===== src/rtl/sigmoid_lut_arbiter.sv =====
// rtl/sigmoid_lut_arbiter.sv - round-robin arbiter sharing one sigmoid lookup ROM between requesters
module sigmoid_lut_arbiter #(
   parameter int NUM_REQ    = 4,
   parameter int ADDR_WIDTH = 14,
   parameter int DATA_WIDTH = 8
) (
   input  logic                          clk,
   input  logic                          rst_n,
   input  logic [NUM_REQ-1:0]            req,
   input  logic [NUM_REQ*ADDR_WIDTH-1:0] req_addr,
   output logic [NUM_REQ-1:0]            gnt,
   output logic [ADDR_WIDTH-1:0]         rom_addr,
   input  logic [DATA_WIDTH-1:0]         rom_q,
   output logic [NUM_REQ-1:0]            rsp_valid,
   output logic [DATA_WIDTH-1:0]         rsp_data
);

   localparam int PTR_W = (NUM_REQ > 1) ? $clog2(NUM_REQ) : 1;

   logic [PTR_W-1:0] ptr;
   logic [PTR_W-1:0] win;
   logic [PTR_W-1:0] cand;
   logic             found;
   logic             s1_valid;
   logic [PTR_W-1:0] s1_id;

   // Pick the first requester at or after ptr, wrapping modulo NUM_REQ
   always_comb begin
      gnt      = '0;
      rom_addr = '0;
      found    = 1'b0;
      win      = '0;
      cand     = '0;
      for (int k = 0; k < NUM_REQ; k++) begin
         cand = PTR_W'((32'(ptr) + 32'(k)) % 32'(NUM_REQ));
         if (!found && req[cand]) begin
            found = 1'b1;
            win   = cand;
         end
      end
      if (found) begin
         gnt[win] = 1'b1;
         rom_addr = req_addr[32'(win)*ADDR_WIDTH +: ADDR_WIDTH];
      end
   end

   // Advance the pointer past the winner and tag the lookup while the ROM reads
   always_ff @(posedge clk or negedge rst_n) begin
      if (!rst_n) begin
         ptr      <= '0;
         s1_valid <= 1'b0;
         s1_id    <= '0;
      end else begin
         s1_valid <= found;
         if (found) begin
            s1_id <= win;
            ptr   <= (win == PTR_W'(NUM_REQ - 1)) ? '0 : win + 1'b1;
         end
      end
   end

   // Register the ROM word and route it to the requester that issued the lookup
   always_ff @(posedge clk or negedge rst_n) begin
      if (!rst_n) begin
         rsp_valid <= '0;
         rsp_data  <= '0;
      end else if (s1_valid) begin
         rsp_valid <= NUM_REQ'(1) << s1_id;
         rsp_data  <= rom_q;
      end else begin
         rsp_valid <= '0;
      end
   end

endmodule


===== config.mk =====
export PLATFORM = asap7
export DESIGN_NAME = sigmoid_lut_arbiter
export DESIGN_NICKNAME = d
export VERILOG_FILES = /design/src/rtl/sigmoid_lut_arbiter.sv
export SDC_FILE = /design/constraint.sdc
export NUM_CORES = 1
export LEC_CHECK = 0
export ABC_CLOCK_PERIOD_IN_PS = 270
export BUFFER_PORTS_ARGS = -buffer_cell BUFx2_ASAP7_75t_R
export CORE_MARGIN = 1
export CORE_UTILIZATION = 41
export CORNER = TC
export DETAILED_ROUTE_END_ITERATION = 12
export GPL_ROUTABILITY_DRIVEN = 1
export HOLD_SLACK_MARGIN = 12.0
export PLACE_DENSITY = 0.9
export SLEW_MARGIN = 20
export SYNTH_ARGS = -nofsm -noshare
export SYNTH_HDL_FRONTEND = slang
export SYNTH_SLANG_ARGS = --single-unit

===== constraint.sdc =====
# times in ps, capacitances in fF
create_clock -name clk -period 270 [get_ports clk]
set_input_delay 40.5 -clock clk [delete_from_list [all_inputs] [get_ports clk]]
set_output_delay 40.5 -clock clk [all_outputs]
set_load 5 [all_outputs]

=== Yosys cells after proc, flatten, opt, wreduce, memory -nomap -nowiden ===
Index checks and enable logic that the tools add are counted.

* Register bits after elaboration: 17
* Bits of input ports: 70
* Output and inout port bits: 30
* Word-level logic and storage cells: 48

* Add/subtract/negate cells: 4
* Multiply operators: 1
* Order comparisons: 6
* Equal/unequal tests: 1
* Shift operators: 2
* Muxes and demuxes: 22
* Reductions and logical operators: 7

{| class="wikitable"
|+ Operators with widths
! kind !! count
|-
| $shiftx A56 B7 Y14 || 1
|-
| $lt A2 B3 Y1 const B || 5
|-
| $mux W14 || 1
|-
| $mux W2 || 5
|-
| $mux W1 || 9
|-
| $bmux W1 S2 || 4
|-
| $mux W4 || 2
|-
| $mul A2 B3 Y5 const B || 1
|-
| $add A2 B1 Y2 const B || 2
|-
| $add A2 B2 Y2 const B || 2
|-
| $logic_and A1 B1 Y1 || 4
|-
| $shl A1 B2 Y4 const A || 1
|-
| $logic_not A1 Y1 || 3
|-
| $demux W1 S2 || 1
|-
| $eq A2 B2 Y1 const B || 1
|-
| $ge A2 B1 Y1 const B || 1
|}

=== Logic depth before layout (Yosys ltp) ===
Gate-level depths: netlist of the first run.

* Depth after elaboration: 17
* Gate-level depth with buffers: 6
* Mapped depth without buffers: 5

=== Least setup slack after synthesis of the first run ===
No wires, ideal clock.

* Path kind: reg-to-output
* From: register ptr[1]
* To: output port rom_addr[11]
* Arrival: 258.1 ps
* Required time: 229.5 ps
* Setup slack: -28.6 ps
* Cell stages (with the launch flop): 7
* Path buffers: 1
* Cell sequence: DFFASRHQNx1 -> AND2x2 -> AO21x1 -> AO221x2 -> BUFx6f -> AO22x1 -> AO221x1

* Cells in the longest elaborated chain, start to end: 15
* Elaborated cells on any way between the ends: 28
* Classes of those cells: 3 x add/sub; 1 x mul; 1 x shift; 17 x mux; 6 x reduce/logical

{| class="wikitable"
|+ RTL lines
! item !! line !! source
|-
| from (decl) || 20 || <nowiki>logic [PTR_W-1:0] ptr;</nowiki>
|-
| from (signal assigned) || 57 || <nowiki>ptr <= (win == PTR_W'(NUM_REQ - 1)) ? '0 : win + 1'b1;</nowiki>
|-
| parallel branches: the longest is 14 deep, another holds $mul A2 B3 Y5 || -- ||
|-
| $mux W14 (*) || 41 || <nowiki>if (found) begin</nowiki>
|-
| to (decl) || 12 || <nowiki>output logic [ADDR_WIDTH-1:0] rom_addr,</nowiki>
|}

Every way passes the cells marked *. The select of a mux whose other input is x is not followed.

=== Worst setup path after layout of the first run ===
* From: register ptr[1]
* To: output port rom_addr[10]

Same word-level chain as after synthesis.

==> results of run 1 <==
## worst max path at each step
| stage | from | endpoint | slack (ps) | depth (start not counted) |
|---|---|---|---|---|
| after detailed placement | ptr[1] | rom_addr[11] | -43 | 7 |
| final | ptr[1] | rom_addr[10] | -100 | 7 |
| after CTS | ptr[1] | rom_addr[6] | -97 | 7 |
| after floorplan | ptr[1] | rom_addr[11] | -27 | 6 |
| after global placement | ptr[1] | rom_addr[11] | -40 | 7 |
| after global routing | ptr[1] | rom_addr[12] | -106 | 8 |
## synthesized netlist by cell type (all sizes together) (2+ instances only)
master / number
AND2: 26
INV: 22
AND3: 19
DFFASRHQN: 17
AO221: 15
BUF: 15
AND4: 14
AO22: 14
AO21: 13
NOR2: 3
OR3: 3
AOI21: 2
## cell usage in the layout (no fill, tap or decap)
master / n
BUFx2: 94
AND2x2: 24
BUFx6f: 23
INVx1: 22
BUFx3: 20
AND3x1: 19
DFFASRHQNx1: 17
TIEHIx1: 17
AO221x2: 15
AO22x1: 14
AND4x1: 14
AO21x1: 13
OR3x1: 3
AOI21x1: 2
NOR2x2: 2
AND2x4: 2
BUFx4f: 2
OR4x1: 1
OA211x2: 1
OA22x2: 1
AOI22x1: 1
NOR2x1: 1
BUFx12f: 1
## kinds of logic (layout without fill, tap and decap cells)
family | after synthesis | after routing
AO/OA/AOI/OAI | 47 | 47
buffers and inverters | 37 | 162
flip-flops | 17 | 17
other | 1 | 17
AND/OR/NAND/NOR | 66 | 66
## routing by layer
layer | share of wire (%) | GRT usage, % | wire [µm]
M3 | 47 | 18.1 | 297
M6 | 0 | 0 | 0
M4 | 17 | 7.44 | 110
M7 | 0 | 0 | 0
M2 | 29 | 16.6 | 185
M5 | 6.0 | 3.76 | 38
## where the power goes
part | leakage (nW) | switching [mW] | internal (mW)
Sequential | 3.00 | 0.0117 | 0.0865
Combinational | 24.2 | 0.237 | 0.262
Clock | 0.273 | 0.0228 | 0.0151
## cell type report
cell class,instances,share of cell area [%]
sequential,17,18.8
tie,17,2.17
timing repair buffer,136,35.4
tap,50,4.25
clock buffer,4,0.850
multi-input combinational,113,35.7
inverter,22,2.80
## registers in the layout, summed over array words and instances, names as in the netlist
register / flops
rsp_data: 8
rsp_valid: 4
ptr: 2
s1_id: 2
s1_valid: 1
## worst reg2reg max path: cells and delay by family, from the launching register on
family	cells	stage delay [ps]
buffers and inverters	3	62
AND/OR/NAND/NOR	3	56
flip-flops	1	75
AO/OA/AOI/OAI	2	70
## what timing repair did
item,4_1_cts,5_1_grt
endpoints found under the setup margin,18,19
gates cloned,2,0
setup buffers,2,1
resized for setup,57,4
endpoints found under the hold margin,17,8
hold buffers,1,8
==> impl_summary.log, run 1 <==
[metrics] result of the run: finished, violations left
[metrics] violated checks: setup timing
[metrics] final setup skew: 3.89 ps
[metrics] final total negative setup slack: -1661 ps
[metrics] starting density of the core: 43.6%
[metrics] largest net degree at the start of global routing: 28
[metrics] mean instance size in the synthesized netlist: 0.123 µm²
[metrics] library cell contributing the largest single delay on the critical path: DFFASRHQNx1
[metrics] Inserted Clock Buffers: 3
[metrics] library cell with the largest summed area after synthesis: DFFASRHQNx1
[metrics] fraction of synthesized cell area taken by the top area cell type: 31.2%
[metrics] Root Buffer: BUFx2
[metrics] final wirelength: 631 µm
[metrics] element type at the critical path end: primary output
[metrics] maximum capacitance violations: 0
[metrics] clock-pin transition on the worst setup and hold timing paths: 30 ps
[metrics] number of distinct library cells after synthesis: 22
[metrics] reported leakage power: 27.4 nW
[metrics] remaining antenna violation count after routing: 0
[metrics] unrepaired setup endpoints after global routing: yes
[metrics] synthesized-area fraction occupied by adder cells: 0%
[metrics] share of flip-flops with an asynchronous set or reset after synthesis: 100%
[metrics] Final Worst Setup Slack: -100 ps
[metrics] ordered list of cells on the worst path: AND2x2 > AO21x1 > AO221x2 > BUFx6f > AO22x1 > AO221x2 > BUFx6f
[metrics] classification of the worst-slack hold path: in -> async
[metrics] CP Max Fanout: 10
[metrics] number of primary I/O pins: 100
[metrics] routability cong.: 0.552
[metrics] chip width: 9.10 µm
[metrics] Sequential Area: 6.44 µm²
[metrics] Arrival @ worst endpoint: 330 ps
[metrics] Worst Path Class, Setup: reg -> out
[metrics] Cells after Synth: 168
[metrics] post-layout min period: 370 ps
[metrics] worst hold slack after final layout: 13.2 ps
[metrics] FF-to-FF setup slack: -6 ps
[metrics] maximum operating frequency: 2700 MHz
[metrics] power density relative to cell area: 18500 mW/mm²
[metrics] height of the die: 9.10 µm
[metrics] fill count: 235
[metrics] cell area reported after detailed placement: 31.4 µm²
[metrics] predominant post-synthesis flop cell: DFFASRHQNx1
[metrics] Setup crit start kind: register
[metrics] total of flip-flops plus latches after synthesis: 17
[metrics] pin slew with the least headroom to its limit: 74.3 ps
[metrics] Buf+Inv Stages, Crit Path: 2
[metrics] grt total ovfl: 0
[metrics] area of all placed cells without fillers: 34.3 µm²
[metrics] DR DRC count: 0
[metrics] summed instance area of the synthesized netlist: 20.6 µm²
[metrics] Ant. Diodes: 0
[metrics] clock tree sinks: 17
[metrics] required time reported for the critical path endpoint: 230 ps
[metrics] worst relative slew slack: 76.8%
[metrics] number of iterations in the first detailed-routing pass: 2
[metrics] area of the core region: 47.4 µm²
[metrics] # H-tree levels: 1
[metrics] cell type group with the largest total delay on the critical path: compound AO/OA/AOI/OAI gates
[metrics] detail-routed via count per cell: 6.30
[metrics] path depth of the worst reg2reg path: 8
[metrics] area fraction in and, or, nand and nor cells after synthesis: 29.3%
[metrics] Worst IR Drop VDD: 4.39 mV
[metrics] largest cells by area after synthesis: DFFASRHQNx1, AND2x2, AO221x1
[metrics] Clk Latency, worst-skew pair: 44 ps
[metrics] average routed wire per standard cell: 1.76 µm
[metrics] total of endpoints with negative setup slack in the final report: 19
[metrics] initial detailed-routing violation count: 15
[metrics] final hold violation count: 0
[metrics] clk buf depth: 2
[metrics] routed vias: 2263
[metrics] final net count: 380
[metrics] number of max-slew violations in the final report: 0
[metrics] wire length of the first global-routing pass: 959 µm
[metrics] overall power: 0.635 mW
[metrics] source of the worst register-to-register timing path: ptr[1]
[metrics] Final Non-Filler Cells: 359
[metrics] worst setup slack before clock tree synthesis: -42.8 ps
[metrics] global-route usage over all layers: 9.32%
[metrics] share of final-layout standard cells stronger than drive strength 1: 59.9%
[metrics] sequential share of the synthesized area: 31.2%
[metrics] row count: 25
[metrics] synth warn: 1
[metrics] total of buffers placed on input and output ports: 99
[metrics] terminus of the critical flop-to-flop path: ptr[1]
[metrics] final core utilization: 72.4%
[metrics] relative area change from synthesis to final layout: 66.2%
[metrics] dominant combinational cell family by area after synthesis: simple AND/OR/NAND/NOR gates
[metrics] stage delay of the slowest cell on the critical path: 75 ps
[metrics] detailed placement HPWL: 457 µm
[metrics] placed cell count: 342
[metrics] final critical-path share of the clock period: 137%
[metrics] number of global-route vias before repair: 2169
[metrics] area share of xor/xnor cells in the synthesized design: 0%
[metrics] CTS tree: built
[metrics] area occupied by multi-input gates: 12.2 µm²
[metrics] Compound-Gate Fraction of Synth Area: 28.2%
[metrics] area of the die: 82.7 µm²
Power figures use the tool's default switching activity.
==> inputs of run 2 (changes only) <==
Settings changed: ABC_AREA set to 1, CORE_UTILIZATION 41 to 46, PLACE_DENSITY 0.9 to 0.79.
==> impl_summary.log, run 2 <==
[metrics] result of the run: finished, violations left
[metrics] violated checks: setup timing
[metrics] share of flip-flops with an asynchronous set or reset after synthesis: 100%
[metrics] required time reported for the critical path endpoint: 230 ps
[metrics] Top reg by flops: rsp_data
[metrics] clk buf depth: 2
[metrics] registers with the most flip-flops: rsp_data (8), rsp_valid (4)
[metrics] initial detailed-routing violation count: 13
[metrics] highest-count cells in the layout ignoring fill and taps: BUFx2, INVx1, AOI21x1, BUFx3, OAI21x1
[metrics] mean instance size in the synthesized netlist: 0.103 µm²
[metrics] number of distinct library cells after synthesis: 23
[metrics] chip width: 10.3 µm
[metrics] Buf+Inv Stages, Crit Path: 4
[metrics] most frequent cell after synthesis: INVx1
[metrics] grt total ovfl: 0
[metrics] routability cong.: 0.532
[metrics] Clk Latency, worst-skew pair: 44 ps
[metrics] remaining antenna violation count after routing: 0
[metrics] total of flip-flops plus latches after synthesis: 17
[metrics] total of endpoints with negative setup slack in the final report: 23
[metrics] share of final-layout standard cells stronger than drive strength 1: 43.4%
[metrics] clock tree sinks: 17
[metrics] startpoint of the worst setup timing path: ptr[0]
[metrics] fraction of synthesized cell area taken by the top area cell type: 20.3%
[metrics] starting density of the core: 47.3%
[metrics] area of the die: 106 µm²
[metrics] number of max-slew violations in the final report: 0
[metrics] CTS tree: built
[metrics] detailed placement HPWL: 641 µm
[metrics] global-route usage over all layers: 9.33%
[metrics] Arrival @ worst endpoint: 393 ps
[metrics] library cell with the largest summed area after synthesis: DFFASRHQNx1
[metrics] sequential share of the synthesized area: 20.3%
[metrics] DR DRC count: 0
[metrics] Worst Path Class, Setup: reg -> out
[metrics] final critical-path share of the clock period: 160%
[metrics] # H-tree levels: 1
[metrics] area of the core region: 66.9 µm²
[metrics] Ant. Diodes: 0
[metrics] stage delay of the slowest cell on the critical path: 70 ps
[metrics] cell type group with the largest total delay on the critical path: buffers and inverters
[metrics] largest net degree at the start of global routing: 21
[metrics] library cell contributing the largest single delay on the critical path: DFFASRHQNx1
[metrics] final net count: 550
[metrics] list of most frequent post-synthesis cells: INVx1, NOR2x1, AOI21x1, OAI21x1, DFFASRHQNx1
[metrics] classification of the worst-slack hold path: in -> async
[metrics] predominant post-synthesis flop cell: DFFASRHQNx1
[metrics] Setup crit start kind: register
[metrics] unrepaired setup endpoints after global routing: yes
[metrics] row count: 30
[metrics] Inserted Clock Buffers: 3
[metrics] clock-pin transition on the worst setup and hold timing paths: 29 ps
[metrics] final setup skew: 3.73 ps
[metrics] most common cell after layout, fill and taps aside: BUFx2
[metrics] maximum operating frequency: 2310 MHz
[metrics] path depth of the worst reg2reg path: 16
[metrics] post-layout min period: 433 ps
[metrics] Cells after Synth: 308
[metrics] largest cells by area after synthesis: DFFASRHQNx1, AOI21x1, NOR2x1
[metrics] synth warn: 1
[metrics] max FFs per register: 8
[metrics] Final Worst Setup Slack: -163 ps
[metrics] summed instance area of the synthesized netlist: 31.7 µm²
[metrics] final total negative setup slack: -3153 ps
[metrics] number of global-route vias before repair: 3065
[metrics] source of the worst register-to-register timing path: ptr[0]
[metrics] wire length of the first global-routing pass: 1340 µm
[metrics] terminus of the critical flop-to-flop path: ptr[1]
[metrics] average routed wire per standard cell: 1.49 µm
[metrics] CP Max Fanout: 6
[metrics] Root Buffer: BUFx2
[metrics] final wirelength: 801 µm
[metrics] relative area change from synthesis to final layout: 57.2%
[metrics] routed vias: 2978
[metrics] worst relative slew slack: 50.0%
[metrics] height of the die: 10.3 µm
[metrics] element type at the critical path end: primary output
[metrics] maximum capacitance violations: 0
[metrics] FF-to-FF setup slack: -90 ps
[metrics] final hold violation count: 0
[metrics] number of primary I/O pins: 100
[metrics] detail-routed via count per cell: 5.53
[metrics] pin slew with the least headroom to its limit: 160 ps
[metrics] number of iterations in the first detailed-routing pass: 3
[metrics] total of buffers placed on input and output ports: 99
[metrics] ordered list of cells on the worst path: BUFx6f > XOR2x2 > OAI21x1 > NAND2x1 > NOR2x1 > OAI21x1 > BUFx6f > BUFx6f > NOR2x1 > OAI21x1 > AOI21x1 > BUFx3
[run 2: layout make-up]
class	instances	area, µm²
repair buffers	169	15.8
tie cells	17	0.744
inverters	85	3.82
well taps	60	1.75
clock buffers	4	0.423
flip-flops and latches	17	6.44
multi-input cells	187	20.9
fillers	356	17.1
[run 2: kinds of logic (layout without fill, tap and decap cells)]
logic type | Yosys count | after routing | synth area share (%)
XOR/XNOR | 2 | 2 | 1.06
AO/OA/AOI/OAI | 99 | 99 | 35.6
AND/OR/NAND/NOR | 86 | 86 | 24.8
buffers and inverters | 103 | 258 | 18.1
flip-flops | 17 | 17 | 20.3
other | 1 | 17 | 0.138
[run 2: repair_timing]
action | CTS | global route
resized for setup | 54 | 15
hold endpoints to repair | 18 | 6
setup buffers | 11 | 2
hold buffers | 2 | 6
pin swaps | 25 | 8
cloned | 5 | 1
setup endpoints to repair | 23 | 23
[run 2: worst reg2reg max path, stage by stage, from the launching register on]
cell and delay [ps]:
DFFASRHQNx1 70, BUFx6f 29, INVx4 16, NOR2x2 13, BUFx3 20, BUFx3 18, OAI22x1 17, NAND2x1 14
NOR2x1 15, OAI21x1 19, BUFx6f 25, BUFx12f 18, BUFx6f 18, INVx4 8, BUFx3 19, NOR2x1 13
OAI21x1 13
[run 2: worst max-delay path by stage]
| stage | endpoint | slack (ps) | depth (start not counted) |
|---|---|---|---|
| final | rom_addr[12] | -163 | 12 |
| after global routing | rom_addr[12] | -177 | 13 |
| after CTS | rom_addr[12] | -160 | 14 |
| after detailed placement | rom_addr[12] | -109 | 13 |
| after global placement | rom_addr[3] | -103 | 13 |
| after floorplan | rom_addr[0] | -89 | 12 |
[run 2: through the flow]
step	area, µm²	setup slack (ps)	hold slack (ps)	utilization [%]	instances
after global placement	44.7	-103	51.3	66.9	509
after floorplan	33.4	-88.8	19.3	-	324
after detailed placement	44.7	-109	51.6	66.9	509
after CTS	48.7	-160	12.0	72.8	531
final	49.8	-163	11.6	74.4	539
after global routing	49.8	-177	12.1	74.4	539
[run 2: layer usage]
layer	vias to the layer above	global-route usage, %	wire length (µm)
M1	1249	-	-
M2	1501	17.7	260
M3	184	19.9	405
M4	44	4.68	99
M5	0	2.88	36
M6	0	0	0
M7	-	0	0
Power of run 2 is left out: the tool's default activity adds up to more than one toggle a clock period on the data nets, which glitch-free logic cannot reach.
==> inputs of run 3 (changes only) <==
Settings changed: ABC_AREA 1 to 0, CORE_UTILIZATION 46 to 41.
==> impl_summary.log, run 3 (same netlist as run 1, synthesis figures left out) <==
[metrics] result of the run: finished, violations left
[metrics] violated checks: setup timing
[metrics] Ant. Diodes: 0
[metrics] maximum operating frequency: 2750 MHz
[metrics] wire length of the first global-routing pass: 955 µm
[metrics] final critical-path share of the clock period: 134%
[metrics] number of primary I/O pins: 100
[metrics] fill count: 254
[metrics] Final Worst Setup Slack: -93.0 ps
[metrics] global-route usage over all layers: 9.17%
[metrics] routability cong.: 0.526
[metrics] final hold violation count: 0
[metrics] Worst IR Drop VDD: 4.55 mV
[metrics] area of the core region: 47.4 µm²
[metrics] power spent charging and discharging nets: 0.271 mW
[metrics] most common cell after layout, fill and taps aside: BUFx2
[metrics] registers with the most flip-flops: rsp_data (8), rsp_valid (4)
[metrics] clock network fraction of design power: 7.7%
[metrics] Worst Path Class, Setup: reg -> out
[metrics] grt total ovfl: 0
[metrics] max FFs per register: 8
[metrics] final wirelength: 618 µm
[metrics] sequential share of power: 15.1%
[metrics] Final Non-Filler Cells: 356
[metrics] remaining antenna violation count after routing: 0
[metrics] starting density of the core: 43.6%
[metrics] cell internal power dissipation: 0.378 mW
[metrics] Clk Latency, worst-skew pair: 44 ps
[metrics] switching part of the total power: 41.7%
[metrics] number of iterations in the first detailed-routing pass: 3
[metrics] placed cell count: 337
[metrics] unrepaired setup endpoints after global routing: yes
[metrics] routed vias: 2168
[metrics] final setup skew: 3.52 ps
[metrics] row count: 25
[metrics] area of the die: 82.7 µm²
[metrics] clock-pin transition on the worst setup and hold timing paths: 29 ps
[metrics] number of global-route vias before repair: 2212
[metrics] clock tree sinks: 17
[metrics] Top reg by flops: rsp_data
[metrics] detailed placement HPWL: 470 µm
[metrics] chip width: 9.10 µm
[metrics] Root Buffer: BUFx2
[metrics] CTS tree: built
[metrics] total of buffers placed on input and output ports: 99
[metrics] number of max-slew violations in the final report: 0
[metrics] post-layout min period: 363 ps
[metrics] worst relative slew slack: 75.5%
[metrics] CP Max Fanout: 10
[metrics] classification of the worst-slack hold path: in -> async
[metrics] height of the die: 9.10 µm
[metrics] pin slew with the least headroom to its limit: 78.3 ps
[metrics] initial detailed-routing violation count: 33
[metrics] final total negative setup slack: -1507 ps
[metrics] Setup crit start kind: register
[metrics] maximum capacitance violations: 0
[metrics] M3 routed wirelength: 292 µm
[metrics] routed length on M2: 180 µm
[metrics] highest-count cells in the layout ignoring fill and taps: BUFx2, BUFx6f, AND2x2
[metrics] total M4 wirelength after detailed routing: 102 µm
[metrics] Inserted Clock Buffers: 3
[metrics] final net count: 377
[metrics] element type at the critical path end: primary output
[metrics] average routed wire per standard cell: 1.74 µm
[metrics] Arrival @ worst endpoint: 323 ps
[metrics] required time reported for the critical path endpoint: 230 ps
[metrics] total of endpoints with negative setup slack in the final report: 18
[metrics] clk buf depth: 2
[metrics] Comb pwr share: 77.2%
[metrics] reported leakage power: 27.5 nW
[metrics] DR DRC count: 0
[metrics] # H-tree levels: 1
[metrics] largest net degree at the start of global routing: 21
[metrics] overall power: 0.650 mW
[metrics] power density relative to cell area: 18900 mW/mm²
[metrics] share of final-layout standard cells stronger than drive strength 1: 60.1%
[metrics] detail-routed via count per cell: 6.09
[metrics] relative area change from synthesis to final layout: 66.2%
[run 3: changes by cell type in the layout (fill, tap and decap cells not counted), sizes merged, moves of 17 or more]
cell | before | now
INV | 85 | 22
NOR2 | 60 | 3
BUF | 173 | 137
AND2 | 2 | 26
OAI21 | 40 | 0
NAND2 | 17 | 0
AOI21 | 47 | 2
[run 3: path summary, 6_finish.rpt]
check                               from  depth (start not counted)      endpoint  slack, ps
worst max-delay path              ptr[1]                          7  rom_addr[10]        -93
worst min-delay path               rst_n                          3  rsp_valid[3]         28
worst max register to register    ptr[1]                          7        ptr[1]         13
worst min register to register  s1_id[0]                          1  rsp_valid[0]         69
max in group asynchronous          rst_n                          3   rsp_data[3]        220
min in group clk                rom_q[4]                          3   rsp_data[4]         28
[run 3: layout make-up]
class / instances / area (µm²) / area share, %
multi-input combinational: 113 / 12.3 / 36.0
timing repair buffer: 133 / 11.9 / 34.8
sequential: 17 / 6.44 / 18.8
tap: 50 / 1.46 / 4.25
inverter: 22 / 0.962 / 2.80
tie: 17 / 0.744 / 2.17
clock buffer: 4 / 0.423 / 1.23
[run 3: power by group through the flow]
stage | clock network (mW) | registers [mW] | logic (mW)
finish | 0.0499 | 0.0984 | 0.501
global route | 0.0528 | 0.0990 | 0.517
CTS | 0.0504 | 0.0983 | 0.464
detailed placement | 0 | 0.102 | 0.402
global placement | 0 | 0.101 | 0.401
floorplan | 0 | 0.100 | 0.288
[run 3: per-stage QoR]
stage	utilization (%)	setup slack [ps]	instance area (µm²)	hold WS, ps
CTS	70.4	-93.1	33.4	13.3
floorplan	-	-26.7	21.5	19.3
global placement	65.4	-45.4	31.0	51.3
global route	72.4	-99.7	34.3	26.7
detailed placement	65.4	-47.8	31.0	51.9
finish	72.4	-93.0	34.3	27.6
[run 3: layer usage]
metal | share of wire (%) | GRT usage, % | vias to the layer above
M6 | 0 | 0 | 0
M4 | 17 | 6.88 | 51
M2 | 29 | 16.4 | 1079
M3 | 47 | 17.8 | 168
M5 | 7.0 | 3.97 | 0
M7 | 0 | 0 | -
M1 | - | - | 870
[run 3: worst max-delay path: stages (launching register included)]
cell	delay, ps
DFFASRHQNx1	70
AND2x2	27
AO21x1	25
AO221x2	44
BUFx6f	26
AO22x1	27
AO221x2	35
BUFx6f	21
[run 3: repair_timing]
action                                  CTS  global route
resized for setup                        42            26
endpoints found under the setup margin   18            18
gates cloned                              2             0
pin swaps                                 2             2
hold endpoints to repair                 25             2
hold buffers                              9             1
setup buffers                             1             2
